This design was run with modified .lib files in place of the original ASAP7 PDK's. Gate delays, capacitances and power were changed (see the excerpt below), so these are not the results of the original ASAP7. The PDK's .lef, .gds and wire RC files are unchanged.

## src/rtl/qkd_rx_pkg.sv

```systemverilog
// Shared types and helpers for the QKD receiver detection-slot path.
package qkd_rx_pkg;

  localparam int NUM_DETECTORS = 4;

  typedef enum logic [1:0] {
    ST_IDLE      = 2'd0,
    ST_WAIT_SYNC = 2'd1,
    ST_RUN       = 2'd2
  } sched_state_t;

  typedef logic [1:0] det_idx_t;

  typedef struct packed {
    det_idx_t   det;
    logic       multi;
    logic [7:0] slot;
  } slot_result_t;

  function automatic logic is_multi(input logic [NUM_DETECTORS-1:0] v);
    return (v & (v - 1'b1)) != '0;
  endfunction

  function automatic det_idx_t onehot_idx(input logic [NUM_DETECTORS-1:0] v);
    det_idx_t idx;
    idx = '0;
    for (int unsigned i = 0; i < NUM_DETECTORS; i++) begin
      if (v[i]) idx = det_idx_t'(i);
    end
    return idx;
  endfunction

endpackage

```

## src/rtl/qkd_result_fifo.sv

```systemverilog
// Synchronous FIFO of slot results; accept/drop policy lives in the parent.
module qkd_result_fifo
  import qkd_rx_pkg::*;
#(
  parameter int DEPTH = 8
) (
  input  logic         clk,
  input  logic         rst_n,
  input  logic         push,
  input  slot_result_t din,
  input  logic         pop,
  output slot_result_t dout,
  output logic         full,
  output logic         empty
);

  localparam int AW = $clog2(DEPTH);

  slot_result_t mem [DEPTH];
  logic [AW:0]  wr_ptr;
  logic [AW:0]  rd_ptr;

  assign empty = (wr_ptr == rd_ptr);
  assign full  = (wr_ptr[AW] != rd_ptr[AW]) && (wr_ptr[AW-1:0] == rd_ptr[AW-1:0]);
  assign dout  = mem[rd_ptr[AW-1:0]];

  always_ff @(posedge clk) begin
    if (push) mem[wr_ptr[AW-1:0]] <= din;
  end

  always_ff @(posedge clk or negedge rst_n) begin
    if (!rst_n) begin
      wr_ptr <= '0;
      rd_ptr <= '0;
    end else begin
      if (push) wr_ptr <= wr_ptr + 1'b1;
      if (pop)  rd_ptr <= rd_ptr + 1'b1;
    end
  end

endmodule

```

## src/rtl/qkd_gate_scheduler.sv

```systemverilog
// Receiver detection-slot controller: gated click capture per slot, dead time,
// single/multi classification and a queued result stream.
module qkd_gate_scheduler
  import qkd_rx_pkg::*;
#(
  parameter int SLOT_CYCLES = 8,
  parameter int GATE_CYCLES = 2,
  parameter int DEAD_CYCLES = 16,
  parameter int FRAME_SLOTS = 256,
  parameter int FIFO_DEPTH  = 8
) (
  input  logic       clk,
  input  logic       rst_n,
  input  logic       enable,
  input  logic       sync_pulse,
  input  logic [3:0] ttl_pulses,
  output logic       res_valid,
  input  logic       res_ready,
  output logic [1:0] res_det,
  output logic       res_multi,
  output logic [7:0] res_slot,
  output logic       frame_done,
  output logic       overflow,
  output logic       busy
);

  localparam int PW = (SLOT_CYCLES > 1) ? $clog2(SLOT_CYCLES) : 1;
  localparam int DW = $clog2(DEAD_CYCLES + 2);
  localparam logic [PW-1:0] PHASE_LAST = PW'(SLOT_CYCLES - 1);
  localparam logic [PW:0]   GATE_END   = (PW + 1)'(GATE_CYCLES);
  localparam logic [7:0]    SLOT_LAST  = 8'(FRAME_SLOTS - 1);
  localparam logic [DW-1:0] DEAD_LOAD  = DW'(DEAD_CYCLES);

  sched_state_t             state;
  logic [PW-1:0]            phase;
  logic [7:0]               slot;
  logic [NUM_DETECTORS-1:0] ttl_q;
  logic [NUM_DETECTORS-1:0] hits;
  logic [DW-1:0]            dead_cnt;
  logic                     enable_q;

  logic         gate_open, slot_end, push_req, push, pop, full, empty;
  slot_result_t push_res, head;

  always_comb begin
    gate_open = (state == ST_RUN) && ({1'b0, phase} < GATE_END) && (dead_cnt == '0);
    slot_end  = enable && (state == ST_RUN) && (phase == PHASE_LAST);
    push_req  = slot_end && (hits != '0);
    pop       = !empty && res_ready;
    push      = push_req && (!full || pop);
    push_res.multi = is_multi(hits);
    push_res.det   = push_res.multi ? det_idx_t'(0) : onehot_idx(hits);
    push_res.slot  = slot;
  end

  always_ff @(posedge clk or negedge rst_n) begin
    if (!rst_n) begin
      state      <= ST_IDLE;
      phase      <= '0;
      slot       <= '0;
      hits       <= '0;
      frame_done <= 1'b0;
    end else begin
      frame_done <= 1'b0;
      if (!enable) begin
        // Dropping enable abandons the partial slot; queued results stay.
        state <= ST_IDLE;
        phase <= '0;
        slot  <= '0;
        hits  <= '0;
      end else begin
        case (state)
          ST_IDLE: state <= ST_WAIT_SYNC;
          ST_WAIT_SYNC: begin
            if (sync_pulse) begin
              state <= ST_RUN;
              phase <= '0;
              slot  <= '0;
              hits  <= '0;
            end
          end
          ST_RUN: begin
            if (phase == PHASE_LAST) begin
              phase <= '0;
              hits  <= '0;
              if (slot == SLOT_LAST) begin
                slot       <= '0;
                state      <= ST_WAIT_SYNC;
                frame_done <= 1'b1;
              end else begin
                slot <= slot + 1'b1;
              end
            end else begin
              phase <= phase + 1'b1;
              if (gate_open) hits <= hits | ttl_q;
            end
          end
          default: state <= ST_IDLE;
        endcase
      end
    end
  end

  // Dead time follows the detector click, so it arms even if the result is dropped.
  always_ff @(posedge clk or negedge rst_n) begin
    if (!rst_n) begin
      ttl_q    <= '0;
      dead_cnt <= '0;
      enable_q <= 1'b0;
      overflow <= 1'b0;
    end else begin
      ttl_q    <= ttl_pulses;
      enable_q <= enable;
      if (push_req)            dead_cnt <= DEAD_LOAD;
      else if (dead_cnt != '0) dead_cnt <= dead_cnt - 1'b1;
      if (enable && !enable_q)          overflow <= 1'b0;
      else if (push_req && full && !pop) overflow <= 1'b1;
    end
  end

  qkd_result_fifo #(.DEPTH(FIFO_DEPTH)) u_fifo (
    .clk   (clk),
    .rst_n (rst_n),
    .push  (push),
    .din   (push_res),
    .pop   (pop),
    .dout  (head),
    .full  (full),
    .empty (empty)
  );

  assign res_valid = !empty;
  assign res_det   = empty ? 2'd0 : head.det;
  assign res_multi = empty ? 1'b0 : head.multi;
  assign res_slot  = empty ? 8'd0 : head.slot;
  assign busy      = (state != ST_IDLE);

endmodule
```

## config.mk

```make
export PLATFORM = asap7
export DESIGN_NAME = qkd_gate_scheduler
export DESIGN_NICKNAME = d
export VERILOG_FILES = /design/src/rtl/qkd_rx_pkg.sv /design/src/rtl/qkd_result_fifo.sv /design/src/rtl/qkd_gate_scheduler.sv
export SDC_FILE = /design/constraint.sdc
export NUM_CORES = 1
export LEC_CHECK = 0
export BUFFER_PORTS_ARGS = -buffer_cell BUFx2_ASAP7_75t_R
export CAP_MARGIN = 40
export CORE_ASPECT_RATIO = 0.8
export CORE_MARGIN = 1.5
export CORE_UTILIZATION = 50
export CORNER = WC
export DETAILED_ROUTE_END_ITERATION = 16
export PLACE_DENSITY = 0.65
export SLEW_MARGIN = 20
export SYNTH_ARGS = -nofsm -noshare
export SYNTH_HDL_FRONTEND = slang
export SYNTH_SLANG_ARGS = --single-unit
export WC_NLDM_LIB_FILES = /design/modified/asap7sc7p5t_AO_RVT_SS_nldm_211120.lib /design/modified/asap7sc7p5t_INVBUF_RVT_SS_nldm_220122.lib /design/modified/asap7sc7p5t_OA_RVT_SS_nldm_211120.lib /design/modified/asap7sc7p5t_SIMPLE_RVT_SS_nldm_211120.lib /design/modified/asap7sc7p5t_SEQ_RVT_SS_nldm_220123.lib
```

## constraint.sdc

```tcl
# times in ps, capacitances in fF
create_clock -name clk -period 640 [get_ports clk]
set_input_delay 32 -clock clk [delete_from_list [all_inputs] [get_ports clk]]
set_output_delay 32 -clock clk [all_outputs]
set_load 0.5 [all_outputs]
```

## asap7_excerpts/config.mk

```make
# From asap7/config.mk (excerpt)
# A value set with ?= is a default, which the design's own settings replace.
export DONT_USE_CELLS          = *x1p*_ASAP7* *xp*_ASAP7*
export DONT_USE_CELLS          += SDF* ICG*
export IO_PLACER_H             ?= M4
export IO_PLACER_V             ?= M5
export PLACE_DENSITY ?= 0.60
export MIN_ROUTING_LAYER       ?= M2
export MIN_CLK_ROUTING_LAYER   ?= M4
export MAX_ROUTING_LAYER       ?= M7
```

## asap7_excerpts/tech.lef

```lef
# From asap7/lef/asap7_tech_1x_201209.lef (excerpt)
LAYER M1
  TYPE ROUTING ;
  DIRECTION VERTICAL ;
  PITCH 0.036 ;
  WIDTH 0.018 ;
END M1
LAYER M2
  TYPE ROUTING ;
  DIRECTION HORIZONTAL ;
  WIDTH 0.018 ;
  PITCH 0.045 0.036 ;
END M2
LAYER M3
  TYPE ROUTING ;
  DIRECTION VERTICAL ;
  PITCH 0.036 ;
  WIDTH 0.018 ;
END M3
LAYER M4
  TYPE ROUTING ;
  DIRECTION HORIZONTAL ;
  PITCH 0.048 ;
  WIDTH 0.024 ;
END M4
LAYER M5
  TYPE ROUTING ;
  DIRECTION VERTICAL ;
  PITCH 0.048 ;
  WIDTH 0.024 ;
END M5
LAYER M6
  TYPE ROUTING ;
  DIRECTION HORIZONTAL ;
  PITCH 0.064 ;
  WIDTH 0.032 ;
END M6
LAYER M7
  TYPE ROUTING ;
  DIRECTION VERTICAL ;
  PITCH 0.064 ;
  WIDTH 0.032 ;
  TYPE ROUTING ;
  DIRECTION VERTICAL ;
END M7
# From asap7/lef/asap7sc7p5t_28_R_1x_220121a.lef (excerpt)
SITE asap7sc7p5t
  CLASS CORE ;
  SIZE 0.054 BY 0.270 ;
END asap7sc7p5t
```

## asap7_excerpts/setRC.tcl

```tcl
# From asap7/setRC.tcl (excerpt)
# Resistance in kohm and capacitance in fF, per um of wire. Final timing uses extracted values instead.
set_layer_rc -layer M2 -resistance 4.62311E-02 -capacitance 1.84542E-01
set_layer_rc -layer M3 -resistance 3.63251E-02 -capacitance 1.53955E-01
set_layer_rc -layer M4 -resistance 2.03083E-02 -capacitance 1.89434E-01
set_layer_rc -layer M5 -resistance 1.93005E-02 -capacitance 1.71593E-01
set_layer_rc -layer M6 -resistance 1.18619E-02 -capacitance 1.76146E-01
set_layer_rc -layer M7 -resistance 1.25311E-02 -capacitance 1.47030E-01
set_wire_rc -signal -resistance 3.23151E-02 -capacitance 1.73323E-01
set_wire_rc -clock -resistance 5.13971E-02 -capacitance 1.44549E-01
```

## asap7_excerpts/modified/cells.lib

```liberty
/* modified .lib (not the original values) */
/* Excerpt of the modified library that the flow read. It holds, for a selection of cell families,
   the type with the most instances after synthesis of the first run. It also covers part of the
   worst setup path after layout of the first run. Delay tables are given for some arcs of that
   path, cut to the rows and columns near its slews and loads. Where several tables fit an arc's
   edges, the slowest sets its delay; tables that set no delay on this path are left out. Further
   tables are examples, with their first few index points only. All files have the units and
   conditions of the first. Other cells, attributes and tables are omitted. */
/* /design/modified/asap7sc7p5t_AO_RVT_SS_nldm_211120.lib (modified) */
library (asap7sc7p5t_AO_RVT_SS_nldm_211120) {
  delay_model : table_lookup;
  capacitive_load_unit (1,ff);
  leakage_power_unit : "1pW";
  time_unit : "1ps";
  voltage_unit : "1V";
  input_threshold_pct_fall : 50;
  input_threshold_pct_rise : 50;
  nom_voltage : 0.63;
  output_threshold_pct_fall : 50;
  output_threshold_pct_rise : 50;
  slew_lower_threshold_pct_fall : 10;
  slew_lower_threshold_pct_rise : 10;
  slew_upper_threshold_pct_fall : 90;
  slew_upper_threshold_pct_rise : 90;
  lu_table_template (delay_template_7x7_x1) {
    variable_1 : input_net_transition;
    variable_2 : total_output_net_capacitance;
  }
  cell (AO21x1_ASAP7_75t_R) {
    area : 0.08748;
    leakage_power () {
      value : 1116.9;
    }
    pin (Y) {
      direction : output;
      function : "(A1 * A2) + (B)";
      timing () {
        related_pin : "A1";
        timing_sense : positive_unate;
        timing_type : combinational;
        cell_rise (delay_template_7x7_x1) {
          index_1 ("5, 10, 20");
          index_2 ("0.72, 1.44");
          values ( \
            "18.3978, 22.3127", \
            "19.3393, 23.2565", \
            "21.1602, 25.0519" \
          );
        }
      }
    }
    pin (A1) {
      direction : input;
      capacitance : 0.581392;
    }
    pin (A2) {
      direction : input;
      capacitance : 0.596925;
    }
    pin (B) {
      direction : input;
      capacitance : 0.597929;
    }
  }
}
/* /design/modified/asap7sc7p5t_INVBUF_RVT_SS_nldm_220122.lib (modified) */
library (asap7sc7p5t_INVBUF_RVT_SS_nldm_211120) {
  lu_table_template (delay_template_7x7_x1) {
    variable_1 : input_net_transition;
    variable_2 : total_output_net_capacitance;
  }
  cell (BUFx2_ASAP7_75t_R) {
    area : 0.0729;
    leakage_power () {
      value : 1282.41;
    }
    pin (Y) {
      direction : output;
      function : "A";
    }
    pin (A) {
      direction : input;
      capacitance : 0.511565;
    }
  }
  cell (BUFx5_ASAP7_75t_R) {
    area : 0.11664;
    pin (Y) {
      direction : output;
      function : "A";
      timing () {
        related_pin : "A";
        timing_sense : positive_unate;
        timing_type : combinational;
        cell_fall (delay_template_7x7_x1) {
          index_1 ("20, 40");
          index_2 ("23.04, 46.08, 92.16, 184.32");
          values ( \
            "44.5531, 60.9167, 92.9056, 156.567", \
            "49.7911, 66.1718, 98.1525, 161.796" \
          );
        }
      }
    }
    pin (A) {
      direction : input;
      capacitance : 0.593389;
    }
  }
  cell (INVx1_ASAP7_75t_R) {
    area : 0.04374;
    leakage_power () {
      value : 678.872;
    }
    pin (Y) {
      direction : output;
      function : "!A";
      timing () {
        related_pin : "A";
        timing_sense : negative_unate;
        timing_type : combinational;
        cell_rise (delay_template_7x7_x1) {
          index_1 ("5, 10");
          index_2 ("0.72, 1.44, 2.88");
          values ( \
            "7.2533, 10.675, 17.4315", \
            "8.54502, 11.9903, 18.7545" \
          );
        }
      }
    }
    pin (A) {
      direction : input;
      capacitance : 0.671369;
    }
  }
}
/* /design/modified/asap7sc7p5t_OA_RVT_SS_nldm_211120.lib (modified) */
library (asap7sc7p5t_OA_RVT_SS_nldm_211120) {
  lu_table_template (delay_template_7x7_x1) {
    variable_1 : input_net_transition;
    variable_2 : total_output_net_capacitance;
  }
  power_lut_template (power_template_7x7_x1) {
    variable_1 : input_transition_time;
    variable_2 : total_output_net_capacitance;
  }
  cell (OA21x2_ASAP7_75t_R) {
    area : 0.10206;
    leakage_power () {
      value : 2146.28;
    }
    pin (Y) {
      direction : output;
      function : "(A1 * B) + (A2 * B)";
      timing () {
        related_pin : "A1";
        timing_sense : positive_unate;
        timing_type : combinational;
        cell_rise (delay_template_7x7_x1) {
          index_1 ("5, 10, 20");
          index_2 ("1.44, 2.88");
          values ( \
            "16.6085, 19.7997", \
            "17.4506, 20.6462", \
            "19.3494, 22.5298" \
          );
        }
      }
      internal_power () {
        related_pin : "B";
        when : "(!A1 * A2)";
        rise_power (power_template_7x7_x1) {
          index_1 ("5, 10");
          index_2 ("1.44, 2.88, 5.76");
          values ( \
            "0.256036, 0.267284, 0.277763", \
            "0.252454, 0.263305, 0.273965" \
          );
        }
      }
    }
    pin (A1) {
      direction : input;
      capacitance : 0.461705;
    }
    pin (A2) {
      direction : input;
      capacitance : 0.488632;
    }
    pin (B) {
      direction : input;
      capacitance : 0.478447;
    }
  }
}
/* /design/modified/asap7sc7p5t_SIMPLE_RVT_SS_nldm_211120.lib (modified) */
library (asap7sc7p5t_SIMPLE_RVT_SS_nldm_211120) {
  lu_table_template (delay_template_7x7_x1) {
    variable_1 : input_net_transition;
    variable_2 : total_output_net_capacitance;
  }
  power_lut_template (power_template_7x7_x1) {
    variable_1 : input_transition_time;
    variable_2 : total_output_net_capacitance;
  }
  cell (AND2x2_ASAP7_75t_R) {
    area : 0.08748;
    leakage_power () {
      value : 1784.18;
    }
    pin (Y) {
      direction : output;
      function : "(A * B)";
    }
    pin (A) {
      direction : input;
      capacitance : 0.599645;
    }
    pin (B) {
      direction : input;
      capacitance : 0.65712;
    }
  }
  cell (AND3x1_ASAP7_75t_R) {
    area : 0.08748;
    pin (Y) {
      direction : output;
      function : "(A * B * C)";
      timing () {
        related_pin : "A";
        timing_sense : positive_unate;
        timing_type : combinational;
        cell_rise (delay_template_7x7_x1) {
          index_1 ("40, 80, 160");
          index_2 ("1.44, 2.88");
          values ( \
            "45.2106, 54.8245", \
            "53.8296, 63.7189", \
            "66.1514, 76.2343" \
          );
        }
      }
    }
    pin (A) {
      direction : input;
      capacitance : 0.735215;
    }
    pin (B) {
      direction : input;
      capacitance : 0.684918;
    }
    pin (C) {
      direction : input;
      capacitance : 0.68386;
    }
  }
  cell (MAJx2_ASAP7_75t_R) {
    area : 0.13122;
    leakage_power () {
      value : 2663.74;
    }
    pin (Y) {
      direction : output;
      function : "(A * B) + (A * C) + (B * C)";
      timing () {
        related_pin : "A";
        timing_sense : positive_unate;
        timing_type : combinational;
        cell_rise (delay_template_7x7_x1) {
          index_1 ("5, 10");
          index_2 ("1.44, 2.88, 5.76");
          values ( \
            "31.0758, 36.8475, 46.8424", \
            "32.5707, 38.3263, 48.3334" \
          );
        }
      }
    }
    pin (A) {
      direction : input;
      capacitance : 0.628144;
    }
    pin (B) {
      direction : input;
      capacitance : 1.18224;
    }
    pin (C) {
      direction : input;
      capacitance : 0.997362;
    }
  }
  cell (NAND2x1_ASAP7_75t_R) {
    area : 0.08748;
    leakage_power () {
      value : 642.537;
    }
    pin (Y) {
      direction : output;
      function : "(!A) + (!B)";
      timing () {
        related_pin : "A";
        timing_sense : negative_unate;
        timing_type : combinational;
        cell_rise (delay_template_7x7_x1) {
          index_1 ("5, 10");
          index_2 ("0.72, 1.44, 2.88");
          values ( \
            "8.30291, 10.9357, 16.0902", \
            "9.21492, 11.8703, 17.0462" \
          );
        }
      }
      internal_power () {
        related_pin : "B";
        rise_power (power_template_7x7_x1) {
          index_1 ("5, 10, 20");
          index_2 ("0.72, 1.44");
          values ( \
            "0.239993, 0.247499", \
            "0.230136, 0.239535", \
            "0.222482, 0.227552" \
          );
        }
      }
    }
    pin (A) {
      direction : input;
      capacitance : 0.91565;
    }
    pin (B) {
      direction : input;
      capacitance : 0.9152;
    }
  }
  cell (NOR2x1_ASAP7_75t_R) {
    area : 0.08748;
    leakage_power () {
      value : 1798.86;
    }
    pin (Y) {
      direction : output;
      function : "(!A * !B)";
      timing () {
        related_pin : "A";
        timing_sense : negative_unate;
        timing_type : combinational;
        cell_rise (delay_template_7x7_x1) {
          index_1 ("5, 10");
          index_2 ("0.72, 1.44");
          values ( \
            "8.50627, 11.3428", \
            "9.50185, 12.3595" \
          );
        }
      }
    }
    pin (A) {
      direction : input;
      capacitance : 0.874391;
    }
    pin (B) {
      direction : input;
      capacitance : 0.888758;
    }
  }
  cell (OR3x1_ASAP7_75t_R) {
    area : 0.08748;
    leakage_power () {
      value : 1394.02;
    }
    pin (Y) {
      direction : output;
      function : "(A) + (B) + (C)";
    }
    pin (A) {
      direction : input;
      capacitance : 0.598605;
    }
    pin (B) {
      direction : input;
      capacitance : 0.556884;
    }
    pin (C) {
      direction : input;
      capacitance : 0.557452;
    }
  }
  cell (OR4x1_ASAP7_75t_R) {
    area : 0.10206;
    pin (Y) {
      direction : output;
      function : "(A) + (B) + (C) + (D)";
      timing () {
        related_pin : "C";
        timing_sense : positive_unate;
        timing_type : combinational;
        cell_rise (delay_template_7x7_x1) {
          index_1 ("10, 20");
          index_2 ("5.76, 11.52, 23.04");
          values ( \
            "28.3026, 47.1256, 84.6845", \
            "30.1889, 49.0194, 86.5817" \
          );
        }
      }
    }
    pin (A) {
      direction : input;
      capacitance : 0.603847;
    }
    pin (B) {
      direction : input;
      capacitance : 0.555769;
    }
    pin (C) {
      direction : input;
      capacitance : 0.55138;
    }
    pin (D) {
      direction : input;
      capacitance : 0.572191;
    }
  }
  cell (TIEHIx1_ASAP7_75t_R) {
    area : 0.04374;
    leakage_power () {
      value : 0.970527;
    }
    pin (H) {
      direction : output;
      function : "1";
    }
  }
  cell (XNOR2x2_ASAP7_75t_R) {
    area : 0.16038;
    leakage_power () {
      value : 4427.95;
    }
    pin (Y) {
      direction : output;
      function : "(A * B) + (!A * !B)";
    }
    pin (A) {
      direction : input;
      capacitance : 0.811972;
    }
    pin (B) {
      direction : input;
      capacitance : 0.772912;
    }
  }
  cell (XOR2x2_ASAP7_75t_R) {
    area : 0.16038;
    pin (Y) {
      direction : output;
      function : "(A * !B) + (!A * B)";
      timing () {
        related_pin : "A";
        timing_sense : negative_unate;
        timing_type : combinational;
        when : "B";
        cell_rise (delay_template_7x7_x1) {
          index_1 ("40, 80, 160");
          index_2 ("1.44, 2.88, 5.76");
          values ( \
            "51.6115, 56.8798, 65.9735", \
            "59.4801, 64.7445, 73.8749", \
            "70.4572, 75.7289, 84.8225" \
          );
        }
      }
    }
    pin (A) {
      direction : input;
      capacitance : 0.762529;
    }
    pin (B) {
      direction : input;
      capacitance : 0.81104;
    }
  }
}
/* /design/modified/asap7sc7p5t_SEQ_RVT_SS_nldm_220123.lib (modified) */
library (asap7sc7p5t_SEQ_RVT_SS_nldm_220123) {
  lu_table_template (delay_template_7x7) {
    variable_1 : input_net_transition;
    variable_2 : total_output_net_capacitance;
  }
  power_lut_template (passive_power_template_7x1) {
    variable_1 : input_transition_time;
  }
  cell (DFFASRHQNx1_ASAP7_75t_R) {
    area : 0.37908;
    pin (QN) {
      direction : output;
      function : "IQN";
      timing () {
        related_pin : "CLK";
        timing_sense : non_unate;
        timing_type : rising_edge;
        cell_fall (delay_template_7x7) {
          index_1 ("10, 20, 40");
          index_2 ("1.44, 2.88");
          values ( \
            "60.4241, 69.795", \
            "62.8516, 72.2258", \
            "67.4084, 76.789" \
          );
        }
      }
    }
    pin (CLK) {
      direction : input;
      capacitance : 0.447001;
    }
    pin (D) {
      direction : input;
      capacitance : 0.543645;
    }
    pin (RESETN) {
      direction : input;
      capacitance : 0.725146;
    }
    pin (SETN) {
      direction : input;
      capacitance : 1.0572;
    }
    ff (IQN,IQNN) {
      clear : "!SETN";
      clocked_on : "CLK";
      next_state : "!D";
      preset : "!RESETN";
    }
  }
  cell (DFFHQNx1_ASAP7_75t_R) {
    area : 0.2916;
    leakage_power () {
      value : 3116.76;
    }
    pin (QN) {
      direction : output;
      function : "IQN";
    }
    pin (CLK) {
      direction : input;
      capacitance : 0.460037;
      internal_power () {
        when : "(!D * !QN)";
        fall_power (passive_power_template_7x1) {
          index_1 ("5, 10, 20");
          values ( \
            "0.735622, 0.732194, 0.725516" \
          );
        }
      }
    }
    pin (D) {
      direction : input;
      capacitance : 0.540468;
    }
    ff (IQN,IQNN) {
      clocked_on : "CLK";
      next_state : "!D";
    }
  }
}
```

(results with the modified .lib)
* Cells and area after synthesis of the first run, for the excerpt's cell types
Cells by type:
- NAND2x1 | number 131, area of all instances 11.460 µm²
- DFFHQNx1 | number 88, area of all instances 25.661 µm²
- OA21x2 | number 81, area of all instances 8.267 µm²
- INVx1 | number 71, area of all instances 3.106 µm²
- DFFASRHQNx1 | number 37, area of all instances 14.026 µm²
- OR3x1 | number 26, area of all instances 2.274 µm²
- BUFx2 | number 26, area of all instances 1.895 µm²
- AND2x2 | number 21, area of all instances 1.837 µm²
- AND3x1 | number 21, area of all instances 1.837 µm²
- AO21x1 | number 16, area of all instances 1.400 µm²
- XNOR2x2 | number 10, area of all instances 1.604 µm²
- OR4x1 | number 10, area of all instances 1.021 µm²
- XOR2x2 | number 8, area of all instances 1.283 µm²
- NOR2x1 | number 6, area of all instances 0.525 µm²
- MAJx2 | number 1, area of all instances 0.131 µm²
- TIEHIx1 | number 1, area of all instances 0.044 µm²
- types not in the excerpt (18) | number 111, area of all instances 12.918 µm²
- total | number 665, area of all instances 89.288 µm²

* Worst setup path after layout of the first run, arc by arc
Loads are pin plus wire capacitance. Wire resistance can move a delay away from a plain table lookup.
Launch: kind register -> output, clock arrival at the launching flip-flop 82.6 ps
Arcs:
- DFFASRHQNx1 | arc CLK to QN, edge in and out rise to fall, wire delay to the input 0.0 ps, slew at the input 14.2 ps, load 2.30 fF, cell delay 66.8 ps
- BUFx5 | arc A to Y, edge in and out fall to fall, wire delay to the input 0.3 ps, slew at the input 36.4 ps, load 67.35 fF, cell delay 60.0 ps
- XOR2x2 | arc A to Y, edge in and out fall to rise, wire delay to the input 8.0 ps, slew at the input 122.1 ps, load 1.19 fF, cell delay 64.3 ps
- OR4x1 | arc C to Y, edge in and out rise to rise, wire delay to the input 0.1 ps, slew at the input 18.8 ps, load 13.94 fF, cell delay 55.5 ps
- AND3x1 | arc A to Y, edge in and out rise to rise, wire delay to the input 1.5 ps, slew at the input 109.5 ps, load 1.57 fF, cell delay 59.2 ps
- BUFx2 | arc A to Y, edge in and out rise to rise, wire delay to the input 0.4 ps, slew at the input 32.1 ps, load 1.00 fF, cell delay 23.0 ps
At the end point: arrival time 421.8 ps, required time 608.0 ps, setup slack 186.2 ps

(results with the modified .lib)
==> insert_results.sql, run 1 <==
INSERT INTO impl_metrics (metric_group, metric, value, unit) VALUES
('status', 'run_status', 'finished clean', ''),
('clocking', 'post_cts_resized', '0', ''),
('worst_setup_path', 'startpoint_type', 'flop', ''),
('drt', 'drt_pre_antenna_iters', '4', ''),
('drt', 'post-route-drc-count', '0', ''),
('clocking', 'htree_levels', '4', ''),
('synthesis', 'ys_ff_latch', '125', ''),
('place', 'dp.final_hpwl', '1120', 'µm'),
('finish', 'fin_area', '97.5', 'µm²'),
('drt', 'dr.first_iter.drc_count', '149', ''),
('worst_setup_path', 'crit_start', 'u_fifo.rd_ptr[0]', ''),
('clocking', 'cts_made_buffers', '17', ''),
('worst_setup_path', 'cp_data_required_time', '608', 'ps'),
('worst_setup_path', 'worst-r2r-cell-count', '4', ''),
('clocking', 'cts_num_sinks', '125', ''),
('synthesis', 'fraction_of_post_synthesis_cell_area_in_the_top_cell_type_by_area', '0.287', ''),
('power', 'peakVddDrop', '0.00421', 'V'),
('synthesis', 'yosys-top-cells-area', 'DFFHQNx1 (29%), DFFASRHQNx1 (16%), NAND2x1 (13%)', ''),
('grt', 'wire_length_of_the_first_global_routing_pass', '2660', 'µm'),
('worst_setup_path', 'end_kind', 'primary output', ''),
('clocking', 'clk-insertion-delay-late', '83', 'ps'),
('worst_setup_path', 'worstReg2RegStart', 'u_fifo.rd_ptr[2]', ''),
('timing', 'final_max_slew_viol_count', '0', ''),
('clocking', 'cts-root-buf', 'BUFx4', ''),
('finish', 'fill_cells', '924', ''),
('clocking', 'clkSlewWorstSetupHoldPaths', '14', 'ps'),
('drt', 'dr_total_vias', '5917', ''),
('worst_setup_path', 'register_to_register_setup_slack', '212', 'ps'),
('floorplan', 'design.core.area', '173', 'µm²'),
('synthesis', 'netlist-cell-type-count', '34', ''),
('synthesis', 'synth.largest_area_cell', 'DFFHQNx1', ''),
('place', 'placedInstanceArea', '91.0', 'µm²'),
('timing', 'tightestPinTransition', '208', 'ps'),
('floorplan', 'die_width', '17.9', 'µm'),
('timing', 'fmax', '2200', 'MHz'),
('grt', 'first_global_vias', '5198', ''),
('drt', 'route.layer.m2.wl', '729', 'µm'),
('floorplan', 'die_area', '268', 'µm²'),
('grt', 'maximum_number_of_pins_on_one_net_before_global_route_repair', '86', ''),
('worst_setup_path', 'worstPathArrival', '422', 'ps'),
('finish', 'fin_nets', '725', ''),
('finish', 'layout-drive-gt1-share', '0.343', ''),
('place', 'numPlacedInstances', '764', ''),
('synthesis', 'postSynthCellCount', '665', ''),
('power', 'switching_share_of_power', '0.217', ''),
('timing', 'worst_slew_margin_rel', '0.349', ''),
('power', 'p_seq_frac', '0.363', ''),
('drt', 'dr_wl_m4', '103', 'µm'),
('synthesis', 'syn_avg_cell_area', '0.134', 'µm²'),
('timing', 'setup_tns', '0', 'ps'),
('drt', 'detailroute.wirelength.m3', '815', 'µm'),
('power', 'internal-power', '646', 'µW'),
('timing', 'final_hold_viol_count', '0', ''),
('clocking', 'clock_tree_from_tritoncts', 'built', ''),
('floorplan', 'floorplan.initialDensity', '0.516', ''),
('drt', 'route.final.wire_length', '1700', 'µm'),
('power', 'p_leak', '917', 'nW'),
('job', 'timing.max_cap.violations', '0', ''),
('floorplan', 'ioPinCount', '24', ''),
('synthesis', 'ys_async_sr_fraction', '0.296', ''),
('drt', 'wl_per_cell', '2.08', 'µm'),
('timing', 'period_share', '0.709', ''),
('synthesis', 'synth_sequential_area_ratio', '0.444', ''),
('grt', 'grt_usage', '0.0773', ''),
('clocking', 'clk_path_buf_depth', '2', ''),
('place', 'gp_routability_congestion', '0.590', ''),
('floorplan', 'count_of_standard_cell_rows', '43', ''),
('power', 'clockPowerShare', '0.308', ''),
('synthesis', 'ys.warnings.count', '1', ''),
('synthesis', 'syn_area', '89.3', 'µm²'),
('drt', 'antenna_violating_nets_post_route', '0', '');
-- state kept, by name, summed over array words and instances (netlist names) --
register,count
state,2
ttl_q,4
dead_cnt,5
slot,8
u_fifo.mem,88
u_fifo.rd_ptr,4
phase,3
u_fifo.wr_ptr,4
enable_q,1
overflow,1
frame_done,1
hits,4
-- worst max-delay path, cell delays in order (launching register included) --
cell and delay (ps):
DFFASRHQNx1 67, BUFx5 60, XOR2x2 64, OR4x1 55, AND3x1 59, BUFx2 23
-- per-stage QoR --
| step | hold slack [ps] | worst slack [ps] | util | total power [mW] |
|---|---|---|---|---|
| after floorplan | 13.4 | 323 | - | 0.533 |
| after global placement | 37.3 | 229 | 0.526 | 0.572 |
| after detailed placement | 37.3 | 219 | 0.526 | 0.573 |
| after CTS | 1.60 | 175 | 0.563 | 0.826 |
| after global routing | 1.49 | 173 | 0.563 | 0.844 |
| final | 6.07 | 186 | 0.563 | 0.826 |
-- per-layer routing --
metal / share of wire / track usage / vias up
M1: - / - / 2283
M2: 0.43 / 0.185 / 3330
M3: 0.48 / 0.150 / 258
M4: 0.061 / 0.0194 / 46
M5: 0.028 / 0.0237 / 0
M6: 0 / 0 / 0
M7: 0 / 0 / -
-- worst min-delay path by stage --
stage | startpoint | endpoint | slack (ps) | cells after the start
5_1_grt | ttl_pulses[3] | ttl_q[3] | 1 | 4
6_report | ttl_pulses[0] | ttl_q[0] | 6 | 4
3_5_place_dp | ttl_pulses[2] | ttl_q[2] | 37 | 1
4_1_cts | enable | enable_q | 2 | 3
2_1_floorplan | rst_n | dead_cnt[0] | 13 | 0
3_3_place_gp | ttl_pulses[0] | ttl_q[0] | 37 | 1
-- power groups by stage --
| stage | registers (mW) | logic (mW) | clock network, mW |
|---|---|---|---|
| CTS | 0.300 | 0.271 | 0.256 |
| global route | 0.301 | 0.280 | 0.262 |
| global placement | 0.305 | 0.267 | 0 |
| finish | 0.300 | 0.272 | 0.254 |
| detailed placement | 0.305 | 0.268 | 0 |
| floorplan | 0.300 | 0.233 | 0 |
-- logic make-up after synthesis --
logic type / after synthesis / synth area share
AND/OR/NAND/NOR: 233 / 0.234
AO/OA/AOI/OAI: 167 / 0.203
flip-flops: 125 / 0.444
buffers and inverters: 119 / 0.0821
XOR/XNOR: 19 / 0.0343
adder cells (fa/ha/maj): 1 / 0.00147
other: 1 / 0.000490
-- what timing repair did --
item	4_1_cts	5_1_grt
endpoints found under the setup margin	0	0
hold buffers	18	1
setup buffers	0	0
endpoints found under the hold margin	20	1
-- cells in the final DEF, fill, tap and decap left out, types with 16 or more instances in the layout --
cell | netlist | final
AND2x2 | 21 | 21
AND3x1 | 21 | 21
AO21x1 | 16 | 16
BUFx10 | 0 | 16
BUFx2 | 26 | 47
DFFASRHQNx1 | 37 | 37
DFFHQNx1 | 88 | 88
INVx1 | 71 | 71
NAND2x1 | 131 | 131
OA211x2 | 47 | 47
OA21x2 | 81 | 81
OR3x1 | 26 | 26
TIEHIx1 | 1 | 37
-- cell type report --
cell class / instances / area [µm²] / share of cell area
tap: 86 / 2.51 / 0.0257
sequential: 125 / 39.7 / 0.407
inverter: 71 / 3.11 / 0.0319
tie: 37 / 1.62 / 0.0166
clock buffer: 28 / 4.80 / 0.0492
timing repair buffer: 44 / 3.25 / 0.0334
multi-input combinational: 420 / 42.2 / 0.433
clock inverter: 4 / 0.277 / 0.00284
Power figures use the tool's default switching activity.
==> run 2, diff against run 1 <==
PLACE_DENSITY = 0.67   (was 0.65)
clock period = 400 ps   (was 640 ps; I/O delays follow)
(results with the modified .lib)
==> run 2 against run 1 <==
Net effect: combinational power rose by 67%; core utilization rose by 1.4 points; global-route usage rose by 0.19 points; count of clock-buffer cells in the layout fell by 6.
==> insert_results.sql, run 2 (synthesis gave the netlist of run 1 again) <==
INSERT INTO impl_metrics (metric_group, metric, value, unit) VALUES
('status', 'run_status', 'finished clean', ''),
('worst_setup_path', 'critPathKind', 'flop to primary output', ''),
('power', 'p_leak', '953', 'nW'),
('clocking', 'clkSlewWorstSetupHoldPaths', '14', 'ps'),
('drt', 'dr_total_vias', '6087', ''),
('floorplan', 'ioPinCount', '24', ''),
('finish', 'largest_register_ffs', '88', ''),
('timing', 'final_hold_viol_count', '0', ''),
('worst_setup_path', 'cp_data_required_time', '380', 'ps'),
('grt', 'grt_usage', '0.0792', ''),
('drt', 'detailroute.wirelength.m3', '805', 'µm'),
('clocking', 'clk_path_buf_depth', '2', ''),
('floorplan', 'die_width', '17.9', 'µm'),
('drt', 'dr_wl_m4', '154', 'µm'),
('grt', 'first_global_vias', '5450', ''),
('drt', 'route.layer.m2.wl', '709', 'µm'),
('drt', 'route.final.wire_length', '1710', 'µm'),
('grt', 'globalRoute.totalOverflow', '0', ''),
('worst_setup_path', 'cp_slowest_cell', 'DFFASRHQNx1', ''),
('floorplan', 'design.core.area', '173', 'µm²'),
('floorplan', 'floorplan.initialDensity', '0.516', ''),
('finish', 'final_core_util', '0.577', ''),
('finish', 'layout.cells.most_common_list', 'NAND2x1 (131), DFFHQNx1 (88), OA21x2 (81), INVx1 (70), BUFx2 (67)', ''),
('finish', 'area_delta_synth_final', '11.9', '%'),
('drt', 'drt_pre_antenna_iters', '4', ''),
('floorplan', 'count_of_standard_cell_rows', '43', ''),
('drt', 'avgViaCountPerCell', '7.21', ''),
('worst_setup_path', 'worstPathCellList', 'BUFx10, INVx3, NAND2x1, OA211x2, OR3x1, AND3x1, BUFx2', ''),
('timing', 'worst_slew_margin_rel', '0.555', ''),
('worst_setup_path', 'startpoint_type', 'flop', ''),
('timing', 'setup_viol', '0', ''),
('timing', 'tightestPinTransition', '142', 'ps'),
('timing', 'fmax', '2560', 'MHz'),
('clocking', 'htree_levels', '4', ''),
('drt', 'wl_per_cell', '2.03', 'µm'),
('job', 'timing.max_cap.violations', '0', ''),
('place', 'buffer_ports.inserted', '23', ''),
('clocking', 'cts.repair_timing.setup_buffer_count', '0', ''),
('clocking', 'cts_num_sinks', '125', ''),
('timing', 'setup_tns', '0', 'ps'),
('place', 'gp_routability_congestion', '0.557', ''),
('timing', 'final_max_slew_viol_count', '0', ''),
('drt', 'dr.first_iter.drc_count', '94', ''),
('clocking', 'cts-root-buf', 'BUFx4', ''),
('finish', 'fin_nets', '754', ''),
('clocking', 'clock_tree_from_tritoncts', 'built', ''),
('worst_setup_path', 'end_kind', 'primary output', ''),
('floorplan', 'die_area', '268', 'µm²'),
('drt', 'post-route-drc-count', '0', ''),
('grt', 'wire_length_of_the_first_global_routing_pass', '2720', 'µm'),
('timing', 'period_needed', '390', 'ps'),
('timing', 'period_share', '0.976', ''),
('power', 'power_density', '13200', 'nW/µm²'),
('grt', 'maximum_number_of_pins_on_one_net_before_global_route_repair', '85', ''),
('finish', 'final_common_cell', 'NAND2x1', ''),
('clocking', 'clk-insertion-delay-late', '84', 'ps'),
('place', 'dp.final_hpwl', '1120', 'µm'),
('finish', 'antenna-diode-count', '0', ''),
('timing', 'rsz_0062_raised_after_global_routing', 'false', ''),
('clocking', 'cts_made_buffers', '17', ''),
('drt', 'antenna_violating_nets_post_route', '0', ''),
('worst_hold_path', 'hold_path_class', 'primary input to asynchronous set/reset pin', ''),
('finish', 'layout-drive-gt1-share', '0.371', ''),
('floorplan', 'die-height', '15.0', 'µm'),
('timing', 'worst_clock_skew', '6.57', 'ps'),
('worst_setup_path', 'critPathMaxFanout', '84', ''),
('worst_setup_path', 'worstPathArrival', '370', 'ps'),
('power', 'peakVddDrop', '0.00769', 'V'),
('worst_setup_path', 'timing.critical_path.slowest_cell_delay', '73', 'ps');
==> run 2: changes by cell type in the layout (fill, tap and decap cells not counted), moves of 2 or more <==
cell / previous run / this run
BUFx2: 47 / 67
BUFx6f: 0 / 4
INVx3: 3 / 7
BUFx4f: 6 / 3
BUFx3: 0 / 2
INVx2: 1 / 3
==> run 2: path summary, 6_finish.rpt <==
check	slack, ps	start	end	cells after the start
max in group asynchronous	299	rst_n	u_fifo.rd_ptr[3]	5
hold reg to reg	41	ttl_q[3]	hits[3]	1
setup reg to reg	49	u_fifo.wr_ptr[3]	u_fifo.mem[1][0]	5
setup / recovery	10	u_fifo.rd_ptr[0]	res_det[0]	7
hold / removal	7	rst_n	hits[2]	4
min in group clk	11	ttl_pulses[2]	ttl_q[2]	5
==> run 2: metal layers <==
| metal | up-vias | part of all wire | GRT usage |
|---|---|---|---|
| M1 | 2340 | - | - |
| M3 | 306 | 0.47 | 0.148 |
| M4 | 48 | 0.090 | 0.0218 |
| M6 | 2 | 0 | 0 |
| M2 | 3389 | 0.41 | 0.195 |
| M5 | 2 | 0.025 | 0.0226 |
| M7 | - | 0.00058 | 0 |
==> run 2: cell type report <==
type                       count  area (µm²)
multi-input combinational    420        42.2
fill                         917        73.1
tap                           86        2.51
tie                           37        1.62
clock buffer                  22        4.23
timing repair buffer          73        5.77
sequential                   125        39.7
inverter                      71        3.13
clock inverter                10       0.700
==> run 2: critical path: cells and delay by family (launching register included) <==
family | cells | cell delay [ps]
AO/OA/AOI/OAI | 1 | 32
buffers and inverters | 3 | 97
flip-flops | 1 | 73
AND/OR/NAND/NOR | 3 | 58
==> run 2: metrics by stage <==
stage,worst slack [ps],hold WS (ps),area (µm²),power (mW),cells
floorplan,83.1,1.36,90.9,0.853,701
global placement,56.2,25.3,92.6,0.925,782
detailed placement,47.7,25.3,92.6,0.925,782
CTS,8.51,2.71,99.8,1.32,843
global route,1.18,6.02,99.9,1.35,844
finish,9.55,7.06,99.9,1.32,844
==> run 2: timing repair <==
| item | in CTS | in global routing |
|---|---|---|
| hold buffers | 29 | 1 |
| setup endpoints to repair | 11 | 5 |
| gates resized for setup | 4 | 3 |
| endpoints found under the hold margin | 51 | 1 |
| pin swaps | 0 | 0 |
==> run 2: power by group <==
| part | internal, mW | switching, mW | leakage (nW) | total, mW |
|---|---|---|---|---|
| sequential | 0.455 | 0.0162 | 342 | 0.472 |
| combinational | 0.296 | 0.158 | 543 | 0.455 |
| clock | 0.270 | 0.121 | 68.0 | 0.391 |
==> run 3, diff against run 2 <==
SYNTH_HIERARCHICAL = 1   (was not set)
SYNTH_MINIMUM_KEEP_SIZE = 0   (was not set)
(results with the modified .lib)
==> run 3 against run 2 <==
Net effect: sequential share of layout area rose by 0.35 points; fmax is 1.3% higher; synthesized cell count decreased by 3.3%; first-iteration DRC count grew 28%; final area fell by 0.88%; core utilization is 0.34 points higher; critical path type unchanged.
==> insert_results.sql, run 3 <==
INSERT INTO impl_metrics (metric_group, metric, value, unit) VALUES
('clocking', 'clk-insertion-delay-late', '84', 'ps'),
('drt', 'drt_pre_antenna_iters', '4', ''),
('finish', 'fin_nets', '746', ''),
('grt', 'maximum_number_of_pins_on_one_net_before_global_route_repair', '43', ''),
('place', 'numPlacedInstances', '773', ''),
('drt', 'post-route-drc-count', '0', ''),
('place', 'buffer_ports.inserted', '23', ''),
('grt', 'global_route.usage.m3', '0.155', ''),
('power', 'p_leak', '1040', 'nW'),
('finish', 'largest_register_ffs', '88', ''),
('clocking', 'clk_path_buf_depth', '2', ''),
('drt', 'antenna_violating_nets_post_route', '0', ''),
('synthesis', 'yosys-top-cells-area', 'DFFHQNx1 (30%), DFFASRHQNx1 (16%), NAND2x1 (9.3%)', ''),
('power', 'internal-power', '1.08', 'mW'),
('synthesis', 'ys.warnings.count', '33', ''),
('worst_setup_path', 'critPathMaxFanout', '42', ''),
('power', 'fin_total_pwr', '1.37', 'mW'),
('job', 'timing.max_cap.violations', '0', ''),
('timing', 'setup_viol', '0', ''),
('worst_setup_path', 'end_kind', 'primary output', ''),
('status', 'run_status', 'finished clean', ''),
('synthesis', 'synth_sequential_area_ratio', '0.457', ''),
('worst_setup_path', 'cp_slowest_cell', 'DFFASRHQNx1', ''),
('worst_hold_path', 'hold_path_class', 'primary input to flop', ''),
('clocking', 'clkSlewWorstSetupHoldPaths', '15', 'ps'),
('power', 'total_net_switching_power', '290', 'µW'),
('grt', 'busiest_layer', 'M2', ''),
('synthesis', 'synth.cells.most_frequent', 'NAND2x1 (92), DFFHQNx1 (88), INVx1 (66), NOR2x1 (56), OA21x2 (55)', ''),
('timing', 'rsz_0062_raised_after_global_routing', 'false', ''),
('floorplan', 'die_width', '17.7', 'µm'),
('drt', 'route.final.wire_length', '1620', 'µm'),
('worst_setup_path', 'worstPathCellList', 'BUFx10, INVx6, BUFx12f, NAND2x1, OA211x2, OR4x1, AND2x2, BUFx2', ''),
('power', 'power_density', '13900', 'nW/µm²'),
('timing', 'setup_tns', '0', 'ps'),
('synthesis', 'syn_area', '86.8', 'µm²'),
('floorplan', 'ioPinCount', '24', ''),
('synthesis', 'synth.most_common_cell', 'NAND2x1', ''),
('drt', 'dr.first_iter.drc_count', '120', ''),
('synthesis', 'fraction_of_post_synthesis_cell_area_in_the_top_cell_type_by_area', '0.296', ''),
('finish', 'antenna-diode-count', '0', ''),
('timing', 'period_share', '0.964', ''),
('grt', 'grt_usage', '0.0769', ''),
('power', 'gate_power_share', '0.333', ''),
('place', 'gp_routability_congestion', '0.550', ''),
('synthesis', 'ys_ff_latch', '125', ''),
('timing', 'worst_slew_margin_rel', '0.653', ''),
('floorplan', 'design.core.area', '171', 'µm²'),
('clocking', 'htree_levels', '4', ''),
('floorplan', 'floorplan.initialDensity', '0.509', ''),
('clocking', 'cts-root-buf', 'BUFx4', ''),
('worst_setup_path', 'critPathKind', 'flop to primary output', ''),
('finish', 'final_common_cell', 'NAND2x1', ''),
('grt', 'first_global_vias', '5301', ''),
('drt', 'avgViaCountPerCell', '6.85', ''),
('finish', 'layout.cells.most_common_list', 'NAND2x1 (92), DFFHQNx1 (88), INVx1 (64), BUFx2 (63), NOR2x1 (56)', ''),
('grt', 'wire_length_of_the_first_global_routing_pass', '2590', 'µm'),
('synthesis', 'most_common_flop_cell_mapped_by_yosys', 'DFFHQNx1', ''),
('finish', 'layout-drive-gt1-share', '0.367', ''),
('finish', 'area_delta_synth_final', '14.1', '%'),
('worst_setup_path', 'cp_data_required_time', '380', 'ps'),
('synthesis', 'syn_avg_cell_area', '0.135', 'µm²'),
('timing', 'period_needed', '385', 'ps'),
('grt', 'globalRoute.totalOverflow', '0', ''),
('drt', 'wl_per_cell', '1.94', 'µm'),
('worst_setup_path', 'startpoint_type', 'flop', ''),
('clocking', 'cts_num_sinks', '125', ''),
('timing', 'fmax', '2590', 'MHz'),
('timing', 'final_hold_viol_count', '0', ''),
('clocking', 'cts_made_buffers', '17', ''),
('synthesis', 'netlist-cell-type-count', '32', ''),
('finish', 'final_cell_count_no_fill', '835', ''),
('floorplan', 'die_area', '262', 'µm²'),
('power', 'switching_share_of_power', '0.211', ''),
('floorplan', 'die-height', '14.8', 'µm'),
('clocking', 'clock_tree_from_tritoncts', 'built', ''),
('worst_setup_path', 'register_to_register_setup_slack', '16', 'ps'),
('power', 'clockPowerShare', '0.311', ''),
('synthesis', 'ys_async_sr_fraction', '0.296', ''),
('worst_setup_path', 'timing.critical_path.slowest_cell_delay', '65', 'ps'),
('grt', 'm4_demand_to_capacity_share_in_global_routing', '0.0245', ''),
('drt', 'dr_total_vias', '5722', ''),
('timing', 'worst_hold_slack', '8.77', 'ps'),
('timing', 'final_max_slew_viol_count', '0', ''),
('synthesis', 'synth.largest_area_cell', 'DFFHQNx1', ''),
('place', 'dp.final_hpwl', '1100', 'µm'),
('power', 'p_seq_frac', '0.356', ''),
('grt', 'use_m2', '0.178', ''),
('timing', 'tightestPinTransition', '111', 'ps'),
('floorplan', 'count_of_standard_cell_rows', '43', ''),
('clocking', 'cts.repair_timing.setup_buffer_count', '0', ''),
('worst_setup_path', 'worstPathArrival', '365', 'ps'),
('timing', 'worst_clock_skew', '6.34', 'ps'),
('synthesis', 'postSynthCellCount', '643', ''),
('power', 'peakVddDrop', '0.0104', 'V');
[run 3: changes by cell type in the layout (fill, tap and decap cells not counted), moves of 6 or more]
cell and change:
NOR2x1 +50, NAND2x1 -39, AO21x1 +28, OA21x2 -26, AND3x1 -13, OR3x1 -13, AO21x2 +8, OR4x1 +8
OR5x1 -7, AOI21x1 +6, INVx1 -6
[run 3: cell families (layout without fill, tap and decap cells)]
group	after synthesis	after routing	synth area share
buffers and inverters	106	177	0.0774
and+or+nand+nor	224	224	0.233
DFF	125	125	0.457
AOI/OAI and AO/OA	172	172	0.206
xor gates and xnor gates	13	13	0.0240
adders and majority gates	1	1	0.00151
other	2	37	0.00101
[run 3: worst paths after layout]
| path | startpoint | endpoint | cells after the start |
|---|---|---|---|
| setup / recovery | u_fifo/rd_ptr[0] | res_slot[1] | 8 |
| hold / removal | enable | enable_q | 4 |
| setup reg to reg | u_fifo/rd_ptr[0] | u_fifo/mem[0][1] | 9 |
| hold reg to reg | dead_cnt[4] | dead_cnt[4] | 1 |
| max in group asynchronous | rst_n | dead_cnt[2] | 5 |
| min in group asynchronous | rst_n | hits[3] | 5 |
[run 3: cell type report]
class / count / area (µm²)
repair buffers: 76 / 6.34
flip-flops and latches: 125 / 39.7
inverters: 70 / 3.27
clock buffers: 23 / 4.71
tie cells: 37 / 1.62
well taps: 86 / 2.51
multi-input cells: 410 / 40.3
fillers: 852 / 71.5
clock inverters: 8 / 0.583
[run 3: metrics by stage]
step	instance area [µm²]	setup WS (ps)	utilization
finish	99.0	14.5	0.581
global route	99.0	0.446	0.581
CTS	98.7	2.88	0.579
detailed placement	91.1	26.2	0.534
global placement	91.1	32.2	0.534
floorplan	88.3	18.2	-
[run 3: power by group through the flow]
stage | sequential (mW) | combinational [mW] | clock, mW
after floorplan | 0.494 | 0.377 | 0
after global placement | 0.498 | 0.439 | 0
after detailed placement | 0.498 | 0.440 | 0
after CTS | 0.490 | 0.450 | 0.430
after global routing | 0.490 | 0.474 | 0.441
final | 0.489 | 0.457 | 0.427
[run 3: critical path, delay by kind of cell, from the launching register on]
family / cells / cell delay [ps]
AO/OA/AOI/OAI: 1 / 29
AND/OR/NAND/NOR: 3 / 69
buffers and inverters: 4 / 96
flip-flops: 1 / 65
[run 3: layer usage]
layer / vias to the layer above / routed length, µm
M6: 0 / 0
M3: 238 / 802
M5: 0 / 30
M4: 37 / 103
M7: - / 0
M2: 3168 / 683
M1: 2279 / -
[run 3: what timing repair did]
| action | 4_1_cts | 5_1_grt |
|---|---|---|
| hold endpoints to repair | 46 | 1 |
| gates resized for setup | 6 | 9 |
| hold buffers | 30 | 1 |
| pin swaps | 0 | 2 |
| setup endpoints to repair | 11 | 10 |
